The PDK used here is ASAP7 with modified .lib files: the timing, capacitance and power values were changed, while the .lef, .gds and wire RC files are unchanged. All results below are for the modified .lib, and differ from what the original PDK gives.

--- src/rtl/fetch_unit.sv ---
// fetch_unit: instruction fetch stage with a one-entry stall skid buffer and redirect kill.
// Defining FETCH_PERF_EN adds the FetchCount/WaitCount performance counters.
module fetch_unit #(
    parameter logic [31:0] RESET_PC = 32'h0000_0000
) (
    input  logic        Clk,
    input  logic        Rst_n,
    input  logic        Stall,
    input  logic        BranchTaken,
    input  logic        Jump,
    input  logic [31:0] BranchTarget,
    input  logic [31:0] JumpTarget,
    output logic        IMemReq,
    output logic [31:0] IMemAddr,
    input  logic        IMemReady,
    input  logic [31:0] IMemData,
    output logic [31:0] InstructionOut,
    output logic [31:0] PCAdderOut,
    output logic        Valid
`ifdef FETCH_PERF_EN
    ,
    output logic [31:0] FetchCount,
    output logic [31:0] WaitCount
`endif
);

    typedef enum logic [1:0] {RUN, KILL, HOLD} state_t;

    state_t      state, state_d;
    logic [31:0] pc, pc_d, pc_plus4;
    logic [31:0] skid_instr, skid_instr_d;
    logic [31:0] skid_pc, skid_pc_d;
    logic [31:0] saved_target, saved_target_d;
    logic [31:0] instr_d, pcadd_d;
    logic        valid_d;
    logic        redirect;
    logic [31:0] target;

    // Redirects are only honoured when decode is not stalled; Jump wins over a branch.
    assign redirect = !Stall && (Jump || BranchTaken);
    assign target   = Jump ? JumpTarget : BranchTarget;
    assign pc_plus4 = pc + 32'd4;

    always_comb begin
        // NOTE: every signal gets a default first so no path through the case infers a latch.
        state_d        = state;
        pc_d           = pc;
        skid_instr_d   = skid_instr;
        skid_pc_d      = skid_pc;
        saved_target_d = saved_target;
        instr_d        = InstructionOut;
        pcadd_d        = PCAdderOut;
        valid_d        = Valid;
        IMemReq        = 1'b1;
        IMemAddr       = pc;

        case (state)
            RUN: begin
                if (redirect) begin
                    instr_d = '0;
                    valid_d = 1'b0;
                    if (IMemReady) begin
                        pc_d = target;
                    end else begin
                        saved_target_d = target;
                        state_d        = KILL;
                    end
                end else if (!Stall) begin
                    if (IMemReady) begin
                        instr_d = IMemData;
                        pcadd_d = pc_plus4;
                        valid_d = 1'b1;
                        pc_d    = pc_plus4;
                    end else begin
                        instr_d = '0;
                        valid_d = 1'b0;
                    end
                end else if (IMemReady) begin
                    skid_instr_d = IMemData;
                    skid_pc_d    = pc_plus4;
                    state_d      = HOLD;
                end
            end

            KILL: begin
                // The outstanding read still has to drain, even while decode is stalled.
                if (redirect) saved_target_d = target;
                if (!Stall) begin
                    instr_d = '0;
                    valid_d = 1'b0;
                end
                if (IMemReady) begin
                    pc_d    = redirect ? target : saved_target;
                    state_d = RUN;
                end
            end

            HOLD: begin
                IMemReq = 1'b0;
                if (!Stall) begin
                    state_d = RUN;
                    if (redirect) begin
                        instr_d = '0;
                        valid_d = 1'b0;
                        pc_d    = target;
                    end else begin
                        instr_d = skid_instr;
                        pcadd_d = skid_pc;
                        valid_d = 1'b1;
                        pc_d    = pc_plus4;
                    end
                end
            end

            default: state_d = RUN;
        endcase
    end

    always_ff @(posedge Clk) begin
        // NOTE: sequential state is updated with non-blocking assignments only.
        if (!Rst_n) begin
            state          <= RUN;
            pc             <= RESET_PC;
            skid_instr     <= '0;
            skid_pc        <= '0;
            saved_target   <= '0;
            InstructionOut <= '0;
            PCAdderOut     <= '0;
            Valid          <= 1'b0;
        end else begin
            state          <= state_d;
            pc             <= pc_d;
            skid_instr     <= skid_instr_d;
            skid_pc        <= skid_pc_d;
            saved_target   <= saved_target_d;
            InstructionOut <= instr_d;
            PCAdderOut     <= pcadd_d;
            Valid          <= valid_d;
        end
    end

`ifdef FETCH_PERF_EN
    logic accept;

    // An instruction is accepted when a fresh word or the skid entry goes out as valid.
    assign accept = !Stall && !redirect && ((state == RUN && IMemReady) || state == HOLD);

    always_ff @(posedge Clk) begin
        if (!Rst_n) begin
            FetchCount <= '0;
            WaitCount  <= '0;
        end else begin
            if (accept) FetchCount <= FetchCount + 32'd1;
            if (state == RUN && !IMemReady) WaitCount <= WaitCount + 32'd1;
        end
    end
`endif

endmodule

--- config.mk ---
export PLATFORM = asap7
export DESIGN_NAME = fetch_unit
export DESIGN_NICKNAME = d
export VERILOG_FILES = /design/src/rtl/fetch_unit.sv
export SDC_FILE = /design/constraint.sdc
export NUM_CORES = 1
export LEC_CHECK = 0
export BUFFER_PORTS_ARGS = -buffer_cell BUFx2_ASAP7_75t_R
export CORE_MARGIN = 1.2
export CORE_UTILIZATION = 30
export CORNER = TC
export DETAILED_ROUTE_END_ITERATION = 10
export PLACE_DENSITY_LB_ADDON = 0.15
export REMOVE_ABC_BUFFERS = 1
export SETUP_SLACK_MARGIN = 2.0
export SYNTH_ARGS = -nofsm -noshare
export SYNTH_HDL_FRONTEND = slang
export SYNTH_SLANG_ARGS = --single-unit
export TC_NLDM_LIB_FILES = /design/modified/asap7sc7p5t_AO_RVT_TT_nldm_211120.lib /design/modified/asap7sc7p5t_INVBUF_RVT_TT_nldm_220122.lib /design/modified/asap7sc7p5t_OA_RVT_TT_nldm_211120.lib /design/modified/asap7sc7p5t_SIMPLE_RVT_TT_nldm_211120.lib /design/modified/asap7sc7p5t_SEQ_RVT_TT_nldm_220123.lib
--- constraint.sdc ---
# times in ps, capacitances in fF
create_clock -name Clk -period 395 [get_ports Clk]
set_input_delay 79 -clock Clk [delete_from_list [all_inputs] [get_ports Clk]]
set_output_delay 79 -clock Clk [all_outputs]
set_load 2 [all_outputs]
--- asap7_excerpts/config.mk ---
# From asap7/config.mk (excerpt)
# The design's config.mk overrides what is set with ?=.
export DONT_USE_CELLS          = *x1p*_ASAP7* *xp*_ASAP7*
export DONT_USE_CELLS          += SDF* ICG*
export MIN_ROUTING_LAYER       ?= M2
export MIN_CLK_ROUTING_LAYER   ?= M4
export MAX_ROUTING_LAYER       ?= M7
--- asap7_excerpts/tech.lef ---
# From asap7/lef/asap7_tech_1x_201209.lef (excerpt)
LAYER M1
  TYPE ROUTING ;
  DIRECTION VERTICAL ;
  PITCH 0.036 ;
  WIDTH 0.018 ;
END M1
LAYER M2
  TYPE ROUTING ;
  DIRECTION HORIZONTAL ;
  WIDTH 0.018 ;
  PITCH 0.045 0.036 ;
END M2
LAYER M3
  TYPE ROUTING ;
  DIRECTION VERTICAL ;
  PITCH 0.036 ;
  WIDTH 0.018 ;
END M3
LAYER M4
  TYPE ROUTING ;
  DIRECTION HORIZONTAL ;
  PITCH 0.048 ;
  WIDTH 0.024 ;
END M4
LAYER M5
  TYPE ROUTING ;
  DIRECTION VERTICAL ;
  PITCH 0.048 ;
  WIDTH 0.024 ;
END M5
LAYER M6
  TYPE ROUTING ;
  DIRECTION HORIZONTAL ;
  PITCH 0.064 ;
  WIDTH 0.032 ;
END M6
LAYER M7
  TYPE ROUTING ;
  DIRECTION VERTICAL ;
  PITCH 0.064 ;
  WIDTH 0.032 ;
  TYPE ROUTING ;
  DIRECTION VERTICAL ;
END M7
# From asap7/lef/asap7sc7p5t_28_R_1x_220121a.lef (excerpt)
SITE asap7sc7p5t
  CLASS CORE ;
  SIZE 0.054 BY 0.270 ;
END asap7sc7p5t
--- asap7_excerpts/setRC.tcl ---
# From asap7/setRC.tcl (excerpt)
# Resistance in kohm and capacitance in fF, per um of wire. Final timing uses extracted values instead.
set_layer_rc -layer M2 -resistance 4.62311E-02 -capacitance 1.84542E-01
set_layer_rc -layer M3 -resistance 3.63251E-02 -capacitance 1.53955E-01
set_layer_rc -layer M4 -resistance 2.03083E-02 -capacitance 1.89434E-01
set_layer_rc -layer M5 -resistance 1.93005E-02 -capacitance 1.71593E-01
set_layer_rc -layer M6 -resistance 1.18619E-02 -capacitance 1.76146E-01
set_layer_rc -layer M7 -resistance 1.25311E-02 -capacitance 1.47030E-01
set_wire_rc -signal -resistance 3.23151E-02 -capacitance 1.73323E-01
set_wire_rc -clock -resistance 5.13971E-02 -capacitance 1.44549E-01
--- asap7_excerpts/modified/cells.lib ---
/* Modified .lib (not the original ASAP7 values) */
/* Excerpt of the modified library that the flow read. Cells: for some kinds of gate, the type with
   the most instances after synthesis of run 1. It also covers part of the worst setup path after
   layout of run 1. Some of that path's arcs have their delay table, with only the index points near
   the path's slews and loads. Where several tables fit an arc's edges, the slowest sets its delay;
   tables that set no delay on this path are left out. Further tables are examples, with their first
   few index points only. All files have the units and conditions of the first. Everything else is
   left out. */
/* /design/modified/asap7sc7p5t_AO_RVT_TT_nldm_211120.lib (modified) */
library (asap7sc7p5t_AO_RVT_TT_nldm_211120) {
  delay_model : table_lookup;
  capacitive_load_unit (1,ff);
  leakage_power_unit : "1pW";
  time_unit : "1ps";
  voltage_unit : "1V";
  nom_voltage : 0.7;
  lu_table_template (delay_template_7x7_x1) {
    variable_1 : input_net_transition;
    variable_2 : total_output_net_capacitance;
  }
  cell (AO21x1_ASAP7_75t_R) {
    area : 0.08748;
    leakage_power () {
      value : 137.106;
    }
    pin (Y) {
      direction : output;
      function : "(A1 * A2) + (B)";
      max_capacitance : 46.08;
    }
    pin (A1) {
      direction : input;
      capacitance : 0.522663;
      rise_capacitance : 0.522663;
      fall_capacitance : 0.51463;
    }
    pin (A2) {
      direction : input;
      capacitance : 0.535819;
      rise_capacitance : 0.535819;
      fall_capacitance : 0.535433;
    }
    pin (B) {
      direction : input;
      capacitance : 0.536493;
      rise_capacitance : 0.530639;
      fall_capacitance : 0.536493;
    }
  }
  cell (AOI211x1_ASAP7_75t_R) {
    area : 0.17496;
    pin (Y) {
      direction : output;
      function : "(!A1 * !B * !C) + (!A2 * !B * !C)";
      max_capacitance : 46.08;
      timing () {
        related_pin : "B";
        timing_sense : negative_unate;
        timing_type : combinational;
        when : "(!A1 * A2 * !C)";
        cell_rise (delay_template_7x7_x1) {
          index_1 ("20, 40, 80");
          index_2 ("0.72, 1.44, 2.88");
          values ( \
            "22.0346, 27.7324, 38.8494", \
            "26.6558, 33.4851, 45.5284", \
            "33.2846, 41.7763, 56.2583" \
          );
        }
      }
    }
    pin (A1) {
      direction : input;
      capacitance : 0.772071;
      rise_capacitance : 0.764559;
      fall_capacitance : 0.772071;
    }
    pin (A2) {
      direction : input;
      capacitance : 0.850755;
      rise_capacitance : 0.835918;
      fall_capacitance : 0.850755;
    }
    pin (B) {
      direction : input;
      capacitance : 0.827832;
      rise_capacitance : 0.814945;
      fall_capacitance : 0.827832;
    }
    pin (C) {
      direction : input;
      capacitance : 0.906339;
      rise_capacitance : 0.906339;
      fall_capacitance : 0.905699;
    }
  }
}
/* /design/modified/asap7sc7p5t_INVBUF_RVT_TT_nldm_220122.lib (modified) */
library (asap7sc7p5t_INVBUF_RVT_TT_nldm_211120) {
  lu_table_template (delay_template_7x7_x1) {
    variable_1 : input_net_transition;
    variable_2 : total_output_net_capacitance;
  }
  power_lut_template (power_template_7x7_x1) {
    variable_1 : input_transition_time;
    variable_2 : total_output_net_capacitance;
  }
  cell (BUFx2_ASAP7_75t_R) {
    area : 0.0729;
    leakage_power () {
      value : 214.189;
    }
    pin (Y) {
      direction : output;
      function : "A";
      max_capacitance : 92.16;
    }
    pin (A) {
      direction : input;
      capacitance : 0.491537;
      rise_capacitance : 0.491537;
      fall_capacitance : 0.491492;
    }
  }
  cell (BUFx4f_ASAP7_75t_R) {
    area : 0.11664;
    pin (Y) {
      direction : output;
      function : "A";
      max_capacitance : 184.32;
      timing () {
        related_pin : "A";
        timing_sense : positive_unate;
        timing_type : combinational;
        cell_fall (delay_template_7x7_x1) {
          index_1 ("40, 80");
          index_2 ("5.76, 11.52");
          values ( \
            "33.5745, 39.093", \
            "42.65, 48.3358" \
          );
        }
      }
    }
    pin (A) {
      direction : input;
      capacitance : 0.923855;
      rise_capacitance : 0.923855;
      fall_capacitance : 0.92345;
    }
  }
  cell (INVx1_ASAP7_75t_R) {
    area : 0.04374;
    leakage_power () {
      value : 98.2249;
    }
    pin (Y) {
      direction : output;
      function : "!A";
      max_capacitance : 46.08;
      timing () {
        related_pin : "A";
        timing_sense : negative_unate;
        timing_type : combinational;
        cell_rise (delay_template_7x7_x1) {
          index_1 ("5, 10");
          index_2 ("0.72, 1.44");
          values ( \
            "9.60094, 13.6793", \
            "12.0921, 16.1461" \
          );
        }
      }
      internal_power () {
        related_pin : "A";
        rise_power (power_template_7x7_x1) {
          index_1 ("5, 10");
          index_2 ("0.72, 1.44, 2.88");
          values ( \
            "0.124008, 0.127252, 0.129444", \
            "0.118562, 0.121623, 0.12256" \
          );
        }
      }
    }
    pin (A) {
      direction : input;
      capacitance : 0.77491;
      rise_capacitance : 0.77491;
      fall_capacitance : 0.774559;
    }
  }
}
/* /design/modified/asap7sc7p5t_OA_RVT_TT_nldm_211120.lib (modified) */
library (asap7sc7p5t_OA_RVT_TT_nldm_211120) {
  lu_table_template (delay_template_7x7_x1) {
    variable_1 : input_net_transition;
    variable_2 : total_output_net_capacitance;
  }
  power_lut_template (power_template_7x7_x1) {
    variable_1 : input_transition_time;
    variable_2 : total_output_net_capacitance;
  }
  cell (OA211x2_ASAP7_75t_R) {
    area : 0.11664;
    leakage_power () {
      value : 329.568;
    }
    pin (Y) {
      direction : output;
      function : "(A1 * B * C) + (A2 * B * C)";
      max_capacitance : 92.16;
      timing () {
        related_pin : "A2";
        timing_sense : positive_unate;
        timing_type : combinational;
        cell_fall (delay_template_7x7_x1) {
          index_1 ("20, 40");
          index_2 ("1.44, 2.88");
          values ( \
            "58.3434, 64.7888", \
            "69.2, 75.5655" \
          );
        }
      }
      internal_power () {
        related_pin : "C";
        when : "(!A1 * A2 * B)";
        rise_power (power_template_7x7_x1) {
          index_1 ("5, 10");
          index_2 ("1.44, 2.88, 5.76");
          values ( \
            "0.202521, 0.209173, 0.217672", \
            "0.200399, 0.207201, 0.216285" \
          );
        }
      }
    }
    pin (A1) {
      direction : input;
      capacitance : 0.536901;
      rise_capacitance : 0.531435;
      fall_capacitance : 0.536901;
    }
    pin (A2) {
      direction : input;
      capacitance : 0.568599;
      rise_capacitance : 0.568316;
      fall_capacitance : 0.568599;
    }
    pin (B) {
      direction : input;
      capacitance : 0.433193;
      rise_capacitance : 0.433193;
      fall_capacitance : 0.426304;
    }
    pin (C) {
      direction : input;
      capacitance : 0.444899;
      rise_capacitance : 0.444899;
      fall_capacitance : 0.435442;
    }
  }
}
/* /design/modified/asap7sc7p5t_SIMPLE_RVT_TT_nldm_211120.lib (modified) */
library (asap7sc7p5t_SIMPLE_RVT_TT_nldm_211120) {
  lu_table_template (delay_template_7x7_x1) {
    variable_1 : input_net_transition;
    variable_2 : total_output_net_capacitance;
  }
  cell (AND2x2_ASAP7_75t_R) {
    area : 0.08748;
    leakage_power () {
      value : 167.76;
    }
    pin (Y) {
      direction : output;
      function : "(A * B)";
      max_capacitance : 92.16;
      timing () {
        related_pin : "A";
        timing_sense : positive_unate;
        timing_type : combinational;
        cell_rise (delay_template_7x7_x1) {
          index_1 ("5, 10");
          index_2 ("1.44, 2.88");
          values ( \
            "26.8816, 31.8385", \
            "28.5572, 33.4992" \
          );
        }
      }
    }
    pin (A) {
      direction : input;
      capacitance : 0.633157;
      rise_capacitance : 0.633157;
      fall_capacitance : 0.615835;
    }
    pin (B) {
      direction : input;
      capacitance : 0.689482;
      rise_capacitance : 0.689093;
      fall_capacitance : 0.689482;
    }
  }
  cell (NAND2x1_ASAP7_75t_R) {
    area : 0.08748;
    leakage_power () {
      value : 120.431;
    }
    pin (Y) {
      direction : output;
      function : "(!A) + (!B)";
      max_capacitance : 46.08;
      timing () {
        related_pin : "A";
        timing_sense : negative_unate;
        timing_type : combinational;
        cell_rise (delay_template_7x7_x1) {
          index_1 ("5, 10");
          index_2 ("0.72, 1.44, 2.88");
          values ( \
            "13.8015, 17.7439, 25.4333", \
            "16.083, 20.1548, 27.8185" \
          );
        }
      }
    }
    pin (A) {
      direction : input;
      capacitance : 0.980281;
      rise_capacitance : 0.980281;
      fall_capacitance : 0.944431;
    }
    pin (B) {
      direction : input;
      capacitance : 0.980428;
      rise_capacitance : 0.978955;
      fall_capacitance : 0.980428;
    }
  }
  cell (NOR2x1_ASAP7_75t_R) {
    area : 0.08748;
    leakage_power () {
      value : 126.377;
    }
    pin (Y) {
      direction : output;
      function : "(!A * !B)";
      max_capacitance : 46.08;
      timing () {
        related_pin : "A";
        timing_sense : negative_unate;
        timing_type : combinational;
        cell_rise (delay_template_7x7_x1) {
          index_1 ("5, 10");
          index_2 ("0.72, 1.44");
          values ( \
            "10.6356, 13.8507", \
            "12.3586, 15.5991" \
          );
        }
      }
    }
    pin (A) {
      direction : input;
      capacitance : 1.11151;
      rise_capacitance : 1.06975;
      fall_capacitance : 1.11151;
    }
    pin (B) {
      direction : input;
      capacitance : 1.12907;
      rise_capacitance : 1.12907;
      fall_capacitance : 1.12633;
    }
  }
  cell (OR2x2_ASAP7_75t_R) {
    area : 0.08748;
    leakage_power () {
      value : 180.223;
    }
    pin (Y) {
      direction : output;
      function : "(A) + (B)";
      max_capacitance : 92.16;
    }
    pin (A) {
      direction : input;
      capacitance : 0.653665;
      rise_capacitance : 0.639141;
      fall_capacitance : 0.653665;
    }
    pin (B) {
      direction : input;
      capacitance : 0.671786;
      rise_capacitance : 0.671786;
      fall_capacitance : 0.670231;
    }
  }
  cell (OR4x1_ASAP7_75t_R) {
    area : 0.10206;
    pin (Y) {
      direction : output;
      function : "(A) + (B) + (C) + (D)";
      max_capacitance : 46.08;
      timing () {
        related_pin : "B";
        timing_sense : positive_unate;
        timing_type : combinational;
        cell_fall (delay_template_7x7_x1) {
          index_1 ("10, 20, 40, 80");
          index_2 ("0.72, 1.44, 2.88");
          values ( \
            "38.5372, 42.9831, 50.1717", \
            "40.9146, 45.3486, 52.5365", \
            "45.9728, 50.3919, 57.6239", \
            "53.835, 58.4913, 65.9337" \
          );
        }
      }
    }
    pin (A) {
      direction : input;
      capacitance : 0.769066;
      rise_capacitance : 0.769066;
      fall_capacitance : 0.764322;
    }
    pin (B) {
      direction : input;
      capacitance : 0.711893;
      rise_capacitance : 0.697985;
      fall_capacitance : 0.711893;
    }
    pin (C) {
      direction : input;
      capacitance : 0.706632;
      rise_capacitance : 0.692767;
      fall_capacitance : 0.706632;
    }
    pin (D) {
      direction : input;
      capacitance : 0.731729;
      rise_capacitance : 0.715682;
      fall_capacitance : 0.731729;
    }
  }
  cell (OR5x1_ASAP7_75t_R) {
    area : 0.11664;
    pin (Y) {
      direction : output;
      function : "(A) + (B) + (C) + (D) + (E)";
      max_capacitance : 46.08;
      timing () {
        related_pin : "D";
        timing_sense : positive_unate;
        timing_type : combinational;
        cell_fall (delay_template_7x7_x1) {
          index_1 ("20, 40");
          index_2 ("2.88, 5.76");
          values ( \
            "65.0201, 77.9454", \
            "68.8799, 81.8068" \
          );
        }
      }
    }
    pin (A) {
      direction : input;
      capacitance : 0.666493;
      rise_capacitance : 0.666493;
      fall_capacitance : 0.664733;
    }
    pin (B) {
      direction : input;
      capacitance : 0.60587;
      rise_capacitance : 0.591021;
      fall_capacitance : 0.60587;
    }
    pin (C) {
      direction : input;
      capacitance : 0.603728;
      rise_capacitance : 0.588453;
      fall_capacitance : 0.603728;
    }
    pin (D) {
      direction : input;
      capacitance : 0.60454;
      rise_capacitance : 0.589583;
      fall_capacitance : 0.60454;
    }
    pin (E) {
      direction : input;
      capacitance : 0.652668;
      rise_capacitance : 0.636627;
      fall_capacitance : 0.652668;
    }
  }
  cell (XNOR2x2_ASAP7_75t_R) {
    area : 0.16038;
    leakage_power () {
      value : 302.767;
    }
    pin (Y) {
      direction : output;
      function : "(A * B) + (!A * !B)";
      max_capacitance : 92.16;
      timing () {
        related_pin : "A";
        timing_sense : positive_unate;
        timing_type : combinational;
        when : "B";
        cell_rise (delay_template_7x7_x1) {
          index_1 ("5, 10");
          index_2 ("1.44, 2.88");
          values ( \
            "21.2269, 24.8092", \
            "22.3461, 25.928" \
          );
        }
      }
    }
    pin (A) {
      direction : input;
      capacitance : 1.02129;
      rise_capacitance : 1.01681;
      fall_capacitance : 1.02129;
    }
    pin (B) {
      direction : input;
      capacitance : 0.987365;
      rise_capacitance : 0.987365;
      fall_capacitance : 0.877559;
    }
  }
}
/* /design/modified/asap7sc7p5t_SEQ_RVT_TT_nldm_220123.lib (modified) */
library (asap7sc7p5t_SEQ_RVT_TT_nldm_220123) {
  lu_table_template (delay_template_7x7) {
    variable_1 : input_net_transition;
    variable_2 : total_output_net_capacitance;
  }
  power_lut_template (passive_power_template_7x1) {
    variable_1 : input_transition_time;
  }
  cell (DFFHQNx1_ASAP7_75t_R) {
    area : 0.2916;
    leakage_power () {
      value : 406.634;
    }
    pin (QN) {
      direction : output;
      function : "IQN";
      max_capacitance : 46.08;
      timing () {
        related_pin : "CLK";
        timing_sense : non_unate;
        timing_type : rising_edge;
        cell_fall (delay_template_7x7) {
          index_1 ("10, 20, 40");
          index_2 ("1.44, 2.88, 5.76");
          values ( \
            "50.7955, 58.8626, 70.9165", \
            "53.9702, 62.0357, 74.0926", \
            "59.4308, 67.4946, 79.5536" \
          );
        }
      }
    }
    pin (CLK) {
      direction : input;
      capacitance : 0.422515;
      rise_capacitance : 0.422276;
      fall_capacitance : 0.422515;
      internal_power () {
        when : "(!D * !QN)";
        fall_power (passive_power_template_7x1) {
          index_1 ("5, 10, 20");
          values ( \
            "0.510715, 0.50766, 0.50241" \
          );
        }
      }
    }
    pin (D) {
      direction : input;
      capacitance : 0.497352;
      rise_capacitance : 0.497352;
      fall_capacitance : 0.494578;
    }
    ff (IQN,IQNN) {
      clocked_on : "CLK";
      next_state : "!D";
    }
  }
}
The following results are with the modified .lib, not the original.
# The excerpt's cells in the synthesized netlist of run 1

Instances and area:

| cell type        | number | total area (µm²) |
|---|---|---|
| DFFHQNx1         | 195    | 56.862 |
| INVx1            | 172    | 7.523 |
| OA211x2          | 142    | 16.563 |
| BUFx2            | 94     | 6.853 |
| AO21x1           | 71     | 6.211 |
| OR2x2            | 62     | 5.424 |
| NAND2x1          | 58     | 5.074 |
| AND2x2           | 40     | 3.499 |
| NOR2x1           | 24     | 2.100 |
| XNOR2x2          | 16     | 2.566 |
| OR4x1            | 16     | 1.633 |
| AOI211x1         | 15     | 2.624 |
| OR5x1            | 6      | 0.700 |
| BUFx4f           | 1      | 0.117 |
| other types (29) | 269    | 31.814 |
| total            | 1181   | 149.562 |

# Slew, load and delay along the final worst setup path of run 1

Loads are pin plus wire capacitance. Wire resistance can move a delay away from a plain table lookup.

Path type: reg-to-reg
Launch clock arrival: 82.8 ps

Arc by arc:

| cell type | pins      | edge in and out | input wire delay (ps) | input transition (ps) | load capacitance (fF) | arc delay (ps) | arrival at the output (ps) |
|---|---|---|---|---|---|---|---|
| DFFHQNx1  | CLK -> QN | rise -> fall    | 0.0                   | 13.6                  | 2.31                  | 56.7           | 139.5 |
| OR5x1     | D -> Y    | fall -> fall    | 0.2                   | 30.8                  | 4.01                  | 71.3           | 211.0 |
| BUFx4f    | A -> Y    | fall -> fall    | 2.0                   | 45.9                  | 10.02                 | 38.6           | 251.6 |
| OR4x1     | B -> Y    | fall -> fall    | 0.3                   | 24.6                  | 2.76                  | 52.9           | 304.7 |
| AO22x2    | B1 -> Y   | fall -> fall    | 0.3                   | 31.6                  | 4.57                  | 54.1           | 359.1 |
| OA211x2   | A2 -> Y   | fall -> fall    | 1.2                   | 31.8                  | 1.14                  | 63.4           | 423.7 |
| AOI211x1  | B -> Y    | fall -> rise    | 0.1                   | 23.2                  | 0.53                  | 21.2           | 445.1 |

Arrival: 445.1 ps
Required time: 458.4 ps
Path slack: 13.3 ps

The following results are with the modified .lib, not the original.
==> results of run 1 <==
[layout by cell type (no fill, tap or decap), types with 45 or more instances in the layout]
master	n
BUFx2	200
DFFHQNx1	193
INVx1	170
OA211x2	142
AO21x1	71
OR2x2	62
NAND2x1	58
OA21x2	55
AO221x1	46
BUFx3	45
[repair_timing]
action | in CTS | in global routing
endpoints found under the setup margin | 11 | 2
pin swaps | 0 | 0
hold endpoints to repair | 0 | 0
resized for setup | 3 | 4
setup buffers | 3 | 0
[stage by stage]
stage | worst slack, ps | cell area (sq um)
3_3_place_gp | -11.6 | 167
2_1_floorplan | -273 | 140
5_1_grt | 3.50 | 175
4_1_cts | 3.04 | 175
3_5_place_dp | -12.4 | 167
6_report | 13.3 | 175
[synth_stat cells (3+ instances only)]
library cell | instances | area [sq um]
AND2x2 | 40 | 3.50
DFFHQNx1 | 195 | 56.9
OA221x2 | 3 | 0.700
NOR2x1 | 24 | 2.10
AOI21x1 | 11 | 1.28
OR2x2 | 62 | 5.42
OAI21x1 | 20 | 2.33
AO21x1 | 71 | 6.21
BUFx3 | 16 | 1.40
OR3x1 | 17 | 1.49
AO211x2 | 6 | 1.40
BUFx6f | 4 | 0.583
NAND2x1 | 58 | 5.07
AO22x1 | 6 | 0.787
AND4x1 | 6 | 0.612
AO32x1 | 13 | 1.52
AND3x1 | 38 | 3.32
OR4x1 | 16 | 1.63
INVx1 | 172 | 7.52
OR3x2 | 4 | 0.408
OA21x2 | 55 | 5.61
BUFx2 | 94 | 6.85
AOI211x1 | 15 | 2.62
OR5x1 | 6 | 0.700
AOI221x1 | 6 | 1.22
OA211x2 | 142 | 16.6
XNOR2x2 | 16 | 2.57
AO221x1 | 46 | 6.71
[report_power, final]
part	total, mW	switching (mW)	internal [mW]
clock	0.590	0.223	0.367
combinational	0.294	0.147	0.147
sequential	0.590	0.0227	0.567
[state kept, by name, indices dropped and copies added, names as in the netlist]
name	cells
Valid	1
InstructionOut	32
skid_pc	32
PCAdderOut	32
IMemAddr	32
skid_instr	32
saved_target	32
state	2
[routing by layer]
layer,up-vias,global-route usage,routed length [um]
M7,-,0,0
M6,0,0,0
M5,0,0.0205,104
M4,94,0.0324,343
M3,547,0.148,1830
M2,6329,0.196,1880
M1,4448,-,-
[worst max-delay path, delay by kind of cell (launching register included)]
family / cells / cell delay, ps
AO/OA/AOI/OAI: 3 / 139
AND/OR/NAND/NOR: 2 / 124
flip-flops: 1 / 57
buffers and inverters: 1 / 39
[final cells by class]
type | count | area, sq um
clock buffer | 29 | 7.63
clock inverter | 3 | 0.175
fill | 2352 | 317
inverter | 175 | 7.74
multi-input combinational | 693 | 75.7
sequential | 195 | 56.9
tap | 164 | 4.78
timing repair buffer | 271 | 22.5
[how the worst max path moves through the flow]
stage | end | cells after the start | slack (ps) | start
global placement | IMemAddr[10] | 8 | -12 | Jump
finish | PCAdderOut[16] | 6 | 13 | IMemAddr[5]
CTS | IMemReq | 5 | 3 | state[1]
global route | PCAdderOut[16] | 6 | 4 | IMemAddr[5]
detailed placement | IMemAddr[18] | 6 | -12 | state[0]
floorplan | InstructionOut[0] | 6 | -273 | state[1]
[kinds of logic after synthesis]
group,share of synthesized area
compound gates,0.322
buf+inv,0.114
simple gates,0.166
flops,0.380
xor+xnor,0.0182
==> key figures, run 1 <==
Status
  – Outcome: complete, no violations

Floorplan
  – I/O Pins: 200
  – # rows: 82
  – Area of the core: 493 sq um
  – Chip height: 24.7 um
  – Starting density of the core: 0.304
  – Area of the die: 611 sq um
  – Die width: 24.7 um

Logic synthesis
  – Synthesized area: 150 sq um
  – Count of unique library cells instantiated by Yosys: 43
  – Synth warnings: 1
  – Synthesized area per cell: 0.127 sq um
  – Most used flip-flop cell after synthesis: DFFHQNx1
  – #FFs+latches synth: 195
  – Synthesized netlist cell count: 1181
  – Share of flip-flops with an asynchronous set or reset: 0
  – Post-synthesis sequential area ratio: 0.380

Setup path
  – Worst r2r path cells: 6
  – Worst reg2reg startpoint: IMemAddr[5]
  – Maximum fanout encountered on the critical timing path: 10
  – Worst-path cell with the longest stage delay: OR5x1
  – Launching element type of the critical path: register
  – Critical path class: reg -> reg
  – Kind of end point of the critical path: register
  – Data arrival time of the critical path: 445 ps
  – Data required time of the worst path: 458 ps
  – CP peak stage delay: 71 ps
  – Flop2flop setup slack: 13 ps
  – Cell-by-cell trace of the critical path: OR5x1 > BUFx4f > OR4x1 > AO22x2 > OA211x2 > AOI211x1
  – Critical register-to-register path endpoint: PCAdderOut[16]

Finish
  – Number of standard cells in the layout, taps in and fillers out: 1530
  – Area overhead of the layout relative to synthesis: 17.3%
  – Share of cells above drive strength 1: 0.472
  – Number of nets at the end of the flow: 1455
  – # diodes: 0
  – Core occupancy in the finished layout: 0.356

Placement
  – Post-Place Cells: 1495
  – # port buffers: 199
  – Global placement routability congestion: 0.559
  – HPWL after detailed placement: 3.09 mm

Clock tree
  – CTS buffer count: 17
  – Clock transition at the registers of the reported paths: 14 ps
  – Worst-skew pair later-pin latency: 85 ps
  – Maximum level of the CTS H-tree: 4
  – Total number of clock tree sinks: 195
  – CTS tree: done
  – CTS Root Buffer Type: BUFx8
  – Hold buffers post-CTS: 0
  – Maximum root-to-sink buffer count: 2

GRT
  – Vias in the first global route: 10200
  – Largest net degree at the start of global routing: 62
  – GRT Total Usage: 0.0809
  – Global-route wire length before repair: 6.09 mm
  – Overall overflow remaining after global route: 0

Timing
  – Transition time at the pin with the least slew margin: 151 ps
  – Period utilization: 0.966
  – Worst slew margin relative to its limit: 0.529
  – Final max-slew violation count: 0
  – Setup repair after global routing missed its margin: no
  – Min Tclk post-route: 382 ps
  – Total Neg Setup Slack: 0 ps
  – Top achievable clock speed: 2.62 GHz
  – Clock skew after layout: 9.15 ps
  – Final hold violation count: 0
  – Worst hold margin: 62.0 ps
  – Setup-violating endpoint count in the final report: 0

Power and ir drop
  – Leakage: 268 nW
  – Max IR drop VDD: 0.00284 V
  – Power Dens Cells: 8400 nW/um^2
  – Power Total: 1.47 mW

Drt
  – Vias post-DR: 11400
  – Aggregate routed wire length: 4.15 mm
  – DRC: 0
  – Number of iterations in the first detailed-routing pass: 4
  – Routed via count divided by cell count: 7.46
  – Initial DRC Count: 280
  – Per-cell routed wire length: 2.71 um
  – Antenna violation net count after detailed routing: 0

Min path
  – Endpoint of the worst hold path: saved_target[7]
  – Worst min path class: reg -> reg
  – Worst Hold Launch: saved_target[7]
  – Hold-critical path depth: 1

Run
  – MaxCap Viol Count: 0
No activity file was read; power rests on OpenSTA's default activity.
==> run 2, diff against run 1 <==
--- a/config.mk
+++ b/config.mk
@@ -6,6 +6,8 @@
 export NUM_CORES = 1
 export LEC_CHECK = 0
 export BUFFER_PORTS_ARGS = -buffer_cell BUFx2_ASAP7_75t_R
+export CELL_PAD_IN_SITES_DETAIL_PLACEMENT = 1
+export CELL_PAD_IN_SITES_GLOBAL_PLACEMENT = 1
 export CORE_MARGIN = 1.2
 export CORE_UTILIZATION = 30
 export CORNER = TC
The following results are with the modified .lib, not the original.
==> run 2 against run 1 <==
Against the previous run:
- cell area shrank 0.35%
- sequential power is essentially flat
- critical path depth is the same
- fmax is essentially flat
- clock skew shrank 0.89 ps
==> key figures, run 2 (same netlist as run 1, synthesis figures left out) <==
Finish
  – Number of standard cells in the layout, taps in and fillers out: 1535
  – Share of cells above drive strength 1: 0.474
  – Commonest non-fill, non-tap cells in the layout: BUFx2, DFFHQNx1, INVx1, OA211x2, AO21x1
  – Area overhead of the layout relative to synthesis: 16.9%
  – # diodes: 0
  – Commonest non-fill, non-tap cell in the layout: BUFx2
  – Number of nets at the end of the flow: 1460

Placement
  – # port buffers: 199
  – Global placement routability congestion: 0.577
  – Post-Place Cells: 1500
  – HPWL after detailed placement: 3.26 mm

Status
  – Outcome: complete, no violations

Floorplan
  – # rows: 82
  – Chip height: 24.7 um
  – Area of the core: 493 sq um
  – Die width: 24.7 um
  – Area of the die: 611 sq um
  – I/O Pins: 200
  – Starting density of the core: 0.304

Timing
  – Setup repair after global routing missed its margin: no
  – Worst hold margin: 62.8 ps
  – Setup-violating endpoint count in the final report: 0
  – Final max-slew violation count: 0
  – Final hold violation count: 0
  – Period utilization: 0.966
  – Top achievable clock speed: 2.62 GHz
  – Transition time at the pin with the least slew margin: 117 ps
  – Min Tclk post-route: 382 ps
  – Clock skew after layout: 8.26 ps
  – Worst slew margin relative to its limit: 0.633

Drt
  – Number of iterations in the first detailed-routing pass: 4
  – Vias post-DR: 11500
  – Per-cell routed wire length: 2.87 um
  – Initial DRC Count: 285
  – Antenna violation net count after detailed routing: 0
  – Aggregate routed wire length: 4.40 mm
  – Routed via count divided by cell count: 7.51
  – DRC: 0

Setup path
  – Maximum fanout encountered on the critical timing path: 7
  – Worst-path cell with the longest stage delay: AND2x2
  – Worst reg2reg startpoint: state[0]
  – CP peak stage delay: 72 ps
  – Critical path class: reg -> reg
  – Kind of end point of the critical path: register
  – Launching element type of the critical path: register
  – Buffers plus inverters on the worst setup path: 1
  – Worst r2r path cells: 6
  – Cell-by-cell trace of the critical path: BUFx3 > NOR2x1 > AOI211x1 > AND2x2 > OA211x2 > AO32x1
  – Data required time of the worst path: 469 ps
  – Flop2flop setup slack: 13 ps
  – Delay-heaviest family, CP: compound AO/OA/AOI/OAI gates
  – Critical register-to-register path endpoint: IMemAddr[9]
  – Data arrival time of the critical path: 456 ps

Min path
  – Endpoint of the worst hold path: saved_target[7]
  – Hold-critical path depth: 1
  – Worst min path class: reg -> reg
  – Worst Hold Launch: saved_target[7]

GRT
  – M2 demand-to-capacity share in global routing: 0.209
  – Layer carrying the most global-route usage: M2
  – Global-route wire length before repair: 6.51 mm
  – Vias in the first global route: 10600
  – GRT Total Usage: 0.0870
  – Routing usage on M3: 0.165
  – GR M4 Demand/Resource: 0.0300
  – Largest net degree at the start of global routing: 52
  – Overall overflow remaining after global route: 0

Clock tree
  – CTS buffer count: 17
  – Maximum level of the CTS H-tree: 4
  – CTS Root Buffer Type: BUFx8
  – Maximum root-to-sink buffer count: 2
  – Clock transition at the registers of the reported paths: 14 ps
  – Total number of clock tree sinks: 195
  – Worst-skew pair later-pin latency: 83 ps
  – CTS tree: done

Power and ir drop
  – Power Dens Cells: 8290 nW/um^2
  – Max IR drop VDD: 0.00249 V
  – Power Total: 1.45 mW
  – Leakage: 265 nW

Run
  – MaxCap Viol Count: 0
## run 2: area by class of cell
class	instances	area, sq um
Timing Repair Buffer	276	22.4
Sequential cell	195	56.9
Multi-Input combinational cell	693	75.7
Tap cell	164	4.78
Fill cell	2882	318
Inverter	175	7.74
Clock inverter	5	0.306
Clock buffer	27	7.00
## run 2: metal layers
layer,up-vias,part of all wire,wire length (um)
M5,0,0.025,110
M2,6433,0.45,1990
M6,0,0,0
M7,-,0,0
M3,524,0.45,2000
M4,113,0.067,295
M1,4458,-,-
## run 2: power by group
group	internal, mW	total, mW	switching [mW]
registers	0.567	0.590	0.0228
logic	0.146	0.295	0.149
clock network	0.339	0.563	0.225
total	1.05	1.45	0.396
## run 2: what timing repair did
item,CTS,global route
setup endpoints to repair,7,1
gates cloned,0,0
pin swaps,0,0
gates resized for setup,3,1
setup buffers,3,0
hold buffers,0,0
## run 2: through the flow
step | util | setup WS (ps) | instance area (sq um) | TNS [ps]
floorplan | - | -273 | 140 | -27858
global placement | 0.339 | 0.551 | 167 | 0
detailed placement | 0.339 | -5.75 | 167 | -14.4
CTS | 0.355 | 8.72 | 175 | 0
global route | 0.355 | 2.05 | 175 | 0
finish | 0.355 | 13.3 | 175 | 0
## run 2: worst max-delay path by stage
stage	start	to	slack [ps]	depth (start not counted)
final	state[0]	IMemAddr[9]	13	6
after detailed placement	state[0]	IMemAddr[2]	-6	6
after global placement	Jump	IMemAddr[10]	0.6	8
after global routing	state[0]	IMemAddr[27]	2	6
after floorplan	state[1]	InstructionOut[0]	-273	6
after CTS	state[1]	IMemReq	9	5
==> run 3, diff against run 2 <==
--- a/config.mk
+++ b/config.mk
@@ -5,6 +5,7 @@
 export SDC_FILE = /design/constraint.sdc
 export NUM_CORES = 1
 export LEC_CHECK = 0
+export ABC_AREA = 1
 export BUFFER_PORTS_ARGS = -buffer_cell BUFx2_ASAP7_75t_R
 export CELL_PAD_IN_SITES_DETAIL_PLACEMENT = 1
 export CELL_PAD_IN_SITES_GLOBAL_PLACEMENT = 1
The following results are with the modified .lib, not the original.
==> run 3 against run 2 <==
Against the previous run:
- die area increased by 3.8%
- non-clock buffer count is 5 lower
- global-route usage decreased by 0.86 points
- first-iteration DRC count is 71% lower
- critical path type is now reg -> out
- critical endpoint is now IMemReq
- highest routed layer unchanged
==> key figures, run 3 <==
Finish
  – Area occupied by registers: 56.9 sq um
  – Combined area of the multi-input logic cells: 85.5 sq um
  – # diodes: 0
  – Filler instances: 2925
  – Area overhead of the layout relative to synthesis: 17.9%
  – Share of cells above drive strength 1: 0.361
  – Number of nets at the end of the flow: 1506
  – Commonest non-fill, non-tap cell in the layout: BUFx2
  – Final cell area excluding filler cells: 184 sq um
  – Core occupancy in the finished layout: 0.361
  – Commonest non-fill, non-tap cells in the layout: BUFx2, DFFHQNx1, NAND2x1, INVx1, NOR2x1
  – Number of standard cells in the layout, taps in and fillers out: 1583

Setup path
  – Maximum fanout encountered on the critical timing path: 33
  – Launching element type of the critical path: register
  – Cell-by-cell trace of the critical path: NOR2x2 > INVx2 > BUFx10 > BUFx2
  – CP peak stage delay: 77 ps
  – Worst reg2reg startpoint: state[1]
  – Data required time of the worst path: 316 ps
  – Kind of end point of the critical path: primary output
  – Worst-path cell with the longest stage delay: DFFHQNx2
  – Critical path class: reg -> out
  – Critical register-to-register path endpoint: IMemAddr[21]
  – Critical path destination: IMemReq
  – Worst r2r path cells: 10
  – Flop2flop setup slack: 26 ps
  – Start point of the critical path: state[1]
  – Data arrival time of the critical path: 295 ps

Clock tree
  – Hold buffers post-CTS: 0
  – Total number of clock tree sinks: 195
  – CTS tree: done
  – CTS buffer count: 17
  – Clock transition at the registers of the reported paths: 16 ps
  – Worst-skew pair later-pin latency: 84 ps
  – CTS Root Buffer Type: BUFx8
  – Maximum root-to-sink buffer count: 2
  – Maximum level of the CTS H-tree: 4

Drt
  – Wire length the detailed router placed on M2: 1.78 mm
  – DRC: 0
  – Per-cell routed wire length: 2.58 um
  – Vias post-DR: 11000
  – Aggregate routed wire length: 4.08 mm
  – Number of iterations in the first detailed-routing pass: 4
  – Antenna violation net count after detailed routing: 0
  – Initial DRC Count: 83
  – M4 routed wirelength: 242 um
  – Routed via count divided by cell count: 6.94
  – M3 layer wire length in the routed design: 1.92 mm

Logic synthesis
  – Portion of synthesized cell area occupied by the leading cell type: 0.365
  – #FFs+latches synth: 195
  – Most area-hungry cell type in the Yosys netlist: DFFHQNx1
  – Synthesized area: 156 sq um
  – Synthesized netlist cell count: 1203
  – Share of flip-flops with an asynchronous set or reset: 0
  – Dominant cells by area after synthesis: DFFHQNx1, NAND2x1, AOI221x1, NOR2x1, AOI21x1
  – Most instantiated library cell after synthesis: DFFHQNx1
  – Synth warnings: 1
  – Synthesized area per cell: 0.130 sq um
  – Count of unique library cells instantiated by Yosys: 33
  – Post-synthesis sequential area ratio: 0.365
  – Top cell types by occurrence after synthesis: DFFHQNx1, NAND2x1, INVx1
  – Most used flip-flop cell after synthesis: DFFHQNx1

GRT
  – Overall overflow remaining after global route: 0
  – Global-route wire length before repair: 6.16 mm
  – GRT Total Usage: 0.0784
  – Largest net degree at the start of global routing: 49
  – Vias in the first global route: 10700

Floorplan
  – Chip height: 25.2 um
  – Area of the core: 509 sq um
  – Area of the die: 635 sq um
  – # rows: 83
  – I/O Pins: 200
  – Starting density of the core: 0.306
  – Die width: 25.2 um

Status
  – Outcome: complete, no violations

Power and ir drop
  – Internal power summed over all cells: 1.07 mW
  – Max IR drop VDD: 0.00261 V
  – Sequential share of power: 0.401
  – Clock power frac: 0.396
  – Power Dens Cells: 8220 nW/um^2
  – Switch Pwr: 0.443 mW
  – Leakage: 249 nW
  – Combinational group share of total power: 0.203
  – Power Total: 1.51 mW
  – Switching power as a share of total power: 0.293

Timing
  – Smallest setup slack after layout: 21.4 ps
  – Worst slew margin relative to its limit: 0.515
  – Final max-slew violation count: 0
  – Top achievable clock speed: 2.68 GHz
  – Worst hold margin: 36.0 ps
  – Period utilization: 0.946
  – Total Neg Setup Slack: 0 ps
  – Final hold violation count: 0
  – Clock skew after layout: 8.65 ps
  – Setup repair after global routing missed its margin: no
  – Min Tclk post-route: 374 ps
  – Transition time at the pin with the least slew margin: 155 ps
  – Setup-violating endpoint count in the final report: 0

Placement
  – Post-Place Cells: 1550
  – Cell area after placement: 176 sq um
  – HPWL after detailed placement: 3.07 mm
  – # port buffers: 199
  – Global placement routability congestion: 0.539
  – Worst setup slack before clock tree synthesis: 17.2 ps

Min path
  – Hold-critical path depth: 3
  – Worst min path class: in -> reg

Run
  – MaxCap Viol Count: 0
[run 3: how the worst min path moves through the flow]
| stage | startpoint | end | slack (ps) |
|---|---|---|---|
| after floorplan | saved_target[4] | saved_target[4] | 54 |
| after global placement | saved_target[6] | saved_target[6] | 57 |
| after detailed placement | saved_target[6] | saved_target[6] | 58 |
| after CTS | IMemData[2] | InstructionOut[2] | 31 |
| after global routing | IMemData[9] | InstructionOut[9] | 31 |
| final | IMemData[8] | InstructionOut[8] | 36 |
[run 3: metal layers]
metal / GRT usage / share of wire
M6: 0 / 0
M2: 0.178 / 0.44
M5: 0.0272 / 0.035
M3: 0.152 / 0.47
M7: 0 / 0
M4: 0.0259 / 0.059
[run 3: cell families (layout without fill, tap and decap cells)]
logic type	after synthesis	in the layout	synth area share
AOI/OAI and AO/OA	380	380	0.302
buffers and inverters	227	441	0.0866
and+or+nand+nor	372	372	0.217
DFF	195	195	0.365
xor gates and xnor gates	29	29	0.0298
[run 3: final cells by class]
class | count | area share
Clock buffer | 24 | 0.0390
Timing Repair Buffer | 271 | 0.121
Multi-Input combinational cell | 781 | 0.465
Inverter | 138 | 0.0348
Clock inverter | 8 | 0.00341
Sequential cell | 195 | 0.310
Tap cell | 166 | 0.0263
[run 3: power groups by stage]
stage	Clock, mW	Sequential, mW	Combinational [mW]
after CTS	0.609	0.607	0.311
after floorplan	0	0.619	0.241
after detailed placement	0	0.622	0.310
final	0.598	0.606	0.307
after global routing	0.627	0.608	0.326
after global placement	0	0.622	0.309
[run 3: critical path: cells and delay by family, from the launching register on]
| family | cells | cell delay, ps |
|---|---|---|
| AND/OR/NAND/NOR | 1 | 34 |
| flip-flops | 1 | 77 |
| buffers and inverters | 3 | 93 |
[run 3: what timing repair did]
item	in CTS	in global routing
resized for setup	2	1
setup buffers	1	0
setup endpoints to repair	1	1
pin swaps	0	0
